**src/rtl/led_fade_engine_pkg.sv**
```systemverilog
// Shared definitions for the LED fade engine: register map, CTRL bit layout,
// brightness type and the channel limit the register map is sized for.
`timescale 1ns/1ps
package led_pkg;

    typedef logic [7:0] brightness_t;

    localparam int MAX_CH = 10;

    localparam logic [4:0] ADDR_TARGET0  = 5'd0;
    localparam logic [4:0] ADDR_CURRENT0 = 5'd10;
    localparam logic [4:0] ADDR_STEP     = 5'd20;
    localparam logic [4:0] ADDR_PRESC    = 5'd21;
    localparam logic [4:0] ADDR_STATUS   = 5'd22;
    localparam logic [4:0] ADDR_CTRL     = 5'd23;

    localparam int CTRL_RUN_BIT  = 0;
    localparam int CTRL_SNAP_BIT = 1;

endpackage

```
**src/rtl/led_fade_engine_if.sv**
```systemverilog
// Device bus for the fade engine: CPU (master) drives address/strobe/data,
// the engine (slave) returns registered read data.
`timescale 1ns/1ps
interface led_fade_engine_if;
    logic [4:0] address;
    logic       enable;
    logic       mode;
    logic [7:0] data_in;
    logic [7:0] data_out;

    modport master (output address, output enable, output mode, output data_in,
                    input data_out);
    modport slave  (input address, input enable, input mode, input data_in,
                    output data_out);
endinterface

```
**src/rtl/led_fade_engine_tick_gen.sv**
```systemverilog
// Fade tick prescaler: a fixed BASE_DIV pre-divider followed by a
// programmable 0..presc stage. tick is a single-clk strobe.
`timescale 1ns/1ps
module fade_tick_gen #(
    parameter int BASE_DIV = 256
) (
    input  logic       clk,
    input  logic       rst_n,
    input  logic       run,
    input  logic       clear,
    input  logic [7:0] presc,
    output logic       tick
);
    localparam int PRE_W = (BASE_DIV > 1) ? $clog2(BASE_DIV) : 1;
    localparam logic [PRE_W-1:0] PRE_LAST = PRE_W'(BASE_DIV - 1);

    logic [PRE_W-1:0] pre_cnt;
    logic [7:0]       main_cnt;

    assign tick = run && (pre_cnt == PRE_LAST) && (main_cnt == presc);

    // Both counters advance only while running; a PRESC write restarts the period.
    always_ff @(posedge clk or negedge rst_n) begin
        if (!rst_n) begin
            pre_cnt  <= '0;
            main_cnt <= '0;
        end else if (clear) begin
            pre_cnt  <= '0;
            main_cnt <= '0;
        end else if (run) begin
            if (pre_cnt == PRE_LAST) begin
                pre_cnt  <= '0;
                main_cnt <= (main_cnt == presc) ? 8'd0 : main_cnt + 8'd1;
            end else begin
                pre_cnt <= pre_cnt + 1'b1;
            end
        end
    end
endmodule

```
**src/rtl/led_fade_engine.sv**
```systemverilog
// Bus-mapped brightness sequencer: ramps each channel's current level toward
// its target by STEP on every fade tick; level feeds the PWM duty inputs.
`timescale 1ns/1ps
module led_fade_engine
    import led_pkg::*;
#(
    parameter int NUM_CH   = 10,
    parameter int BASE_DIV = 256
) (
    input  logic               clk,
    input  logic               rst_n,
    led_fade_engine_if.slave   bus,
    output brightness_t        level [NUM_CH],
    output logic               fade_done
);
    logic        wr_en, rd_en, snap, presc_clear, tick, busy;
    logic [7:0]  step_reg, presc_reg, rd_data;
    logic        run_reg, busy_reg;
    brightness_t target [NUM_CH];
    logic [NUM_CH-1:0] ch_busy;

    assign wr_en       = bus.enable & bus.mode;
    assign rd_en       = bus.enable & ~bus.mode;
    assign snap        = wr_en && (bus.address == ADDR_CTRL) && bus.data_in[CTRL_SNAP_BIT];
    assign presc_clear = wr_en && (bus.address == ADDR_PRESC);
    assign busy        = |ch_busy;

    fade_tick_gen #(.BASE_DIV(BASE_DIV)) u_tick (
        .clk   (clk),
        .rst_n (rst_n),
        .run   (run_reg),
        .clear (presc_clear),
        .presc (presc_reg),
        .tick  (tick)
    );

    // Global control registers; snap is an action, not stored state.
    always_ff @(posedge clk or negedge rst_n) begin
        if (!rst_n) begin
            step_reg  <= 8'd1;
            presc_reg <= 8'd0;
            run_reg   <= 1'b1;
        end else if (wr_en) begin
            if (bus.address == ADDR_STEP)  step_reg  <= bus.data_in;
            if (bus.address == ADDR_PRESC) presc_reg <= bus.data_in;
            if (bus.address == ADDR_CTRL)  run_reg   <= bus.data_in[CTRL_RUN_BIT];
        end
    end

    genvar gi;
    generate
        for (gi = 0; gi < NUM_CH; gi++) begin : g_ch
            localparam logic [4:0] TGT_ADDR = ADDR_TARGET0 + 5'(gi);
            localparam logic [4:0] CUR_ADDR = ADDR_CURRENT0 + 5'(gi);

            brightness_t tgt, cur, stepped;
            logic [8:0]  up_sum, down_diff;

            // 9-bit arithmetic so overshoot/borrow is visible and clamps to target.
            assign up_sum    = {1'b0, cur} + {1'b0, step_reg};
            assign down_diff = {1'b0, cur} - {1'b0, step_reg};

            // One fade step toward the (pre-edge) target.
            always_comb begin
                stepped = cur;
                if (cur < tgt) begin
                    stepped = (up_sum > {1'b0, tgt}) ? tgt : up_sum[7:0];
                end else if (cur > tgt) begin
                    stepped = (down_diff[8] || (down_diff[7:0] < tgt)) ? tgt : down_diff[7:0];
                end
            end

            // Target register; a same-cycle tick still sees the old value.
            always_ff @(posedge clk or negedge rst_n) begin
                if (!rst_n)                                 tgt <= '0;
                else if (wr_en && bus.address == TGT_ADDR)  tgt <= bus.data_in;
            end

            // Current level: direct write beats snap beats tick.
            always_ff @(posedge clk or negedge rst_n) begin
                if (!rst_n)                                 cur <= '0;
                else if (wr_en && bus.address == CUR_ADDR)  cur <= bus.data_in;
                else if (snap)                              cur <= tgt;
                else if (tick)                              cur <= stepped;
            end

            assign target[gi]  = tgt;
            assign level[gi]   = cur;
            assign ch_busy[gi] = (cur != tgt);
        end
    endgenerate

    // Read mux; unmapped and out-of-range channel addresses read as zero.
    always_comb begin
        rd_data = '0;
        case (bus.address)
            ADDR_STEP:   rd_data = step_reg;
            ADDR_PRESC:  rd_data = presc_reg;
            ADDR_STATUS: rd_data = {7'd0, busy};
            ADDR_CTRL:   rd_data = {7'd0, run_reg};
            default:     rd_data = '0;
        endcase
        for (int i = 0; i < NUM_CH; i++) begin
            if (bus.address == ADDR_TARGET0 + 5'(i))  rd_data = target[i];
            if (bus.address == ADDR_CURRENT0 + 5'(i)) rd_data = level[i];
        end
    end

    // Registered read data, held between reads.
    always_ff @(posedge clk or negedge rst_n) begin
        if (!rst_n)     bus.data_out <= '0;
        else if (rd_en) bus.data_out <= rd_data;
    end

    // fade_done pulses one clk after busy falls, whatever made it fall.
    always_ff @(posedge clk or negedge rst_n) begin
        if (!rst_n) begin
            busy_reg  <= 1'b0;
            fade_done <= 1'b0;
        end else begin
            busy_reg  <= busy;
            fade_done <= busy_reg & ~busy;
        end
    end
endmodule

```
**src/flat_wrapper.sv**
```systemverilog
// flat-port wrapper written by rule: the top's interface ports become plain ports
module led_fade_engine_flat import led_pkg::*;
#(
    parameter int NUM_CH   = 10,
    parameter int BASE_DIV = 256
)
  (clk, rst_n, level, fade_done, bus_address, bus_enable, bus_mode, bus_data_in, bus_data_out);
  led_fade_engine_if bus_i ();
  input  logic clk;
  input  logic rst_n;
  output brightness_t level[NUM_CH];
  output logic fade_done;
  input wire logic [$bits(bus_i.address)-1:0] bus_address;
  input wire logic [$bits(bus_i.enable)-1:0] bus_enable;
  input wire logic [$bits(bus_i.mode)-1:0] bus_mode;
  input wire logic [$bits(bus_i.data_in)-1:0] bus_data_in;
  output wire logic [$bits(bus_i.data_out)-1:0] bus_data_out;
  assign bus_i.address = bus_address;
  assign bus_i.enable = bus_enable;
  assign bus_i.mode = bus_mode;
  assign bus_i.data_in = bus_data_in;
  assign bus_data_out = bus_i.data_out;
  led_fade_engine #(.NUM_CH(NUM_CH), .BASE_DIV(BASE_DIV)) u_core (.clk(clk), .rst_n(rst_n), .bus(bus_i), .level(level), .fade_done(fade_done));
endmodule
```
**config.mk**
```make
export PLATFORM = asap7
export DESIGN_NAME = led_fade_engine_flat
export DESIGN_NICKNAME = d
export VERILOG_FILES = /design/src/rtl/led_fade_engine_pkg.sv /design/src/rtl/led_fade_engine_if.sv /design/src/rtl/led_fade_engine_tick_gen.sv /design/src/rtl/led_fade_engine.sv /design/src/flat_wrapper.sv
export SDC_FILE = /design/constraint.sdc
export NUM_CORES = 1
export LEC_CHECK = 0
export BUFFER_PORTS_ARGS = -buffer_cell BUFx2_ASAP7_75t_R
export CAP_MARGIN = 40
export CORE_UTILIZATION = 35
export CORNER = BC
export CTS_CLUSTER_DIAMETER = 15
export DETAILED_ROUTE_END_ITERATION = 16
export PLACE_DENSITY = 0.63
export SLEW_MARGIN = 20
export SYNTH_ARGS = -nofsm -noshare
export SYNTH_HDL_FRONTEND = slang
export SYNTH_SLANG_ARGS = --single-unit
```
**constraint.sdc**
```tcl
# times in ps, capacitances in fF
create_clock -name clk -period 710 [get_ports clk]
set_clock_uncertainty 10 [all_clocks]
set_input_delay 35.5 -clock clk [delete_from_list [all_inputs] [get_ports clk]]
set_output_delay 35.5 -clock clk [all_outputs]
set_load 5 [all_outputs]
```
==> summary.md <==
| Metric | Value |
|---|---|
| Max Buffers Root-to-Sink | `3` |
| CP Data Arrival Time | `a little over 600 ps` |
| Nets | `~2.8k` |
| DRT antenna net count | `0` |
| Synth cell types | `44` |
| Max VDD drop | `around 2.6 mV` |
| Vias in the first global route | `roughly 22k` |
| DR WL/cell | `3.26 um` |
| Adder-cell area share of the yosys netlist | `0.109` |
| Delay of the slowest critical-path stage | `~80 ps` |
| Area used by multi-input combinational logic | `between 200 and 250 um^2` |
| Clock transition at the registers of the reported paths | `14 ps` |
| CTS tree | `built` |
| Via count | `26.3k` |
| Slew HR | `0.464` |
| Fin crit share | `0.809` |
| Post-layout util | `0.377` |
| RSZ-0062 raised after global routing | `false` |
| Place WS | `between 100 and 150 ps` |
| Hold Path Class | `input pin to async pin` |
| Post-DP HPWL | `just under 7000 um` |
| Initial core utilization | `0.354` |
| Main synth FF type | `DFFASRHQNx1` |
| Post-synth ARST share | `1.00` |
| Pre-Repair DR Iteration Count | `5` |
| Layout area overhead | `6.54%` |
| M4 wire length | `1540 um` |
| Synth warn | `1` |
| Tot Pwr | `~3.0 mW` |
| Fin. max-slew vios | `0` |
| Clock root buffer | `BUFx8` |
| Fin area | `approximately 340 um^2` |
| Setup crit end kind | `flip-flop` |
| DP Cell Count | `2,950` |
| Compound-Gate Fraction of Synth Area | `0.316` |
| Kind of critical path | `flip-flop to flip-flop` |
| Global-route wire length before repair | `about 14,000 um` |
| Num CTS Buffers | `15` |
| Post-CTS setup buffers | `0` |
| Largest regs | `u_core.g_ch.cur x80, u_core.g_ch.tgt x80` |
| Placeable Area | `roughly 890 um^2` |
| Post-Layout Cell Count | `2,982` |
| Largest family of logic cells by synthesized area | `compound AO/OA/AOI/OAI gates` |
| Crit path max-delay cell type | `FAx1` |
| # clock sinks | `203` |
| Min Tclk post-route | `roughly 570 ps` |
| CP most frequent cell | `FAx1` |
| Routed wl M3 | `~4600 um` |
| IO Count | `about 110` |
| Crit Path Max Fanout | `7` |
| Fraction of synthesized cell area in xor and xnor cells | `0.0423` |
| Fmax | `around 1.7 GHz` |
| Post-synthesis register bit count | `just over 200` |
| Synth Area per Inst | `between 0.1 and 0.15 um^2` |
| Status | `finished, final reports clean` |
| Area of the mapped netlist | `between 300 and 400 um^2` |
| DP Area | `about 330 um^2` |
| Die span in x | `32 um` |
| Most common cell after layout, fill and taps aside | `INVx1` |
| PostCTS Resize Cnt | `0` |
| Avg Vias per Cell | `8.81` |
| Largest net degree at the start of global routing | `90` |
| Max Cap Viol | `0` |
| Hold-fix buffers, CTS | `3` |
| GRT Total Usage | `0.110` |
| Cell Chain, Critical Path | `INVx1 > BUFx10 > FAx1 > INVx1 > FAx1 > INVx1 > FAx1 > FAx1 > INVx1 > FAx1 > INVx1 > FAx1 > MAJx2 > OA21x2 > AO222x2 > AOI21x1 > AND2x2 > AOI22x1 > NAND2x1 > OA211x2 > OA22x2` |
| Leak | `roughly 200 nW` |
| Hold_ws | `around 0.33 ps` |
| Endpoints failing setup | `0` |
| WP buf/inv | `6` |
| # rows | `110` |
| Drt drc | `0` |
| Critical Path RT | `between 700 and 800 ps` |
| Die ar. | `approximately 0.001 mm^2` |
| M2 WL | `between 3000 and 4000 um` |
| Fillers | `between 4k and 5k` |
| Worst Setup Start Kind | `flip-flop` |
| Initial drt markers | `around 850` |
| Post-synthesis simple-gate area fraction | `0.196` |
| WL final | `9730 um` |
| Die H | `32 um` |
| Mapped Cells | `~2.5k` |
| CTS H-tree depth | `1` |
| Power Density | `9040 mW/mm^2` |
| GRT Residual Overflow | `0` |
| PortBufs | `105` |
| ANT cells | `0` |
| Final Hold Fails | `0` |
| Worst Max-Slew Pin Slew | `around 170 ps` |
| Worst-Skew Late Latency | `roughly 67 ps` |
| Commonest non-fill, non-tap cells in the layout | `INVx1, DFFASRHQNx1, TIEHIx1` |
| GP Congestion | `roughly 0.62` |
| Ratio of cells with drive above 1 in the final layout | `0.279` |
| Cell family with most CP delay | `adder cells` |
| Post-synthesis sequential area ratio | `0.244` |
| Sequential cell area | `~77 um^2` |
| Setup tns final | `0 ps` |
| Worst setup slack after layout | `135 ps` |
cell type report:
type / count / area share
clock inverters: 4 / 0.00174
well taps: 276 / 0.0240
clock buffers: 20 / 0.0163
repair buffers: 133 / 0.0337
inverters: 353 / 0.0460
multi-input cells: 1790 / 0.623
flip-flops and latches: 203 / 0.229
tie cells: 203 / 0.0265
power by group:
group | internal (mW) | switching [mW] | total (mW)
logic | 0.920 | 1.00 | 1.92
registers | 0.494 | 0.218 | 0.712
clock network | 0.221 | 0.178 | 0.399
cells by family (layout without fill, tap and decap cells):
kind of cell / Yosys count / after routing
xor+xnor: 83 / 83
flops: 203 / 203
compound gates: 833 / 833
other cells: 1 / 203
simple gates: 685 / 685
buf+inv: 537 / 510
fa+ha+maj: 189 / 189
worst min-delay path, cell delays in order:
cell and delay [ps]:
BUFx2 10, BUFx2 11, BUFx2 11, BUFx4 24
Yosys cell counts, types with 27 or more instances:
cell type	n	area (um^2)
OR3x1	75	6.56
AND3x1	63	5.51
NOR2x1	147	12.9
OA222x2	27	4.72
OA21x2	135	13.8
XOR2x2	49	7.86
AO21x1	201	17.6
AOI21x1	41	4.78
INVx1	353	15.4
AO221x1	82	12.0
AND2x2	82	7.17
OR2x2	84	7.35
BUFx2	172	12.5
OA22x2	34	4.96
DFFASRHQNx1	203	77.0
AND4x1	31	3.16
XNOR2x2	34	5.45
MAJx2	59	7.74
OA211x2	74	8.63
AO22x1	97	12.7
FAx1	130	26.5
OAI21x1	36	4.20
NAND2x1	157	13.7
routing by layer:
layer / up-vias / share of wire / global-route usage
M1: 8737 / - / -
M2: 15031 / 0.35 / 0.272
M3: 2359 / 0.48 / 0.218
M4: 151 / 0.16 / 0.0327
M5: 4 / 0.018 / 0.0123
M6: 0 / 0.00041 / 0
M7: - / 0 / 0
worst paths after layout:
kind	start	endpoint	slack, ps	cells after the start
max in group asynchronous	rst_n	u_core.g_ch[5].cur[6]	572	6
max	u_core.step_reg[1]	u_core.g_ch[2].cur[0]	135	21
min	rst_n	u_core.g_ch[2].tgt[4]	0.3	4
min reg2reg	u_core.busy_reg	u_core.fade_done	24	1
max reg2reg	u_core.step_reg[1]	u_core.g_ch[2].cur[0]	135	21
min in group clk	bus_enable	u_core.bus.data_out[4]	6	3
Note: power is estimated with default switching activity, not from simulation.
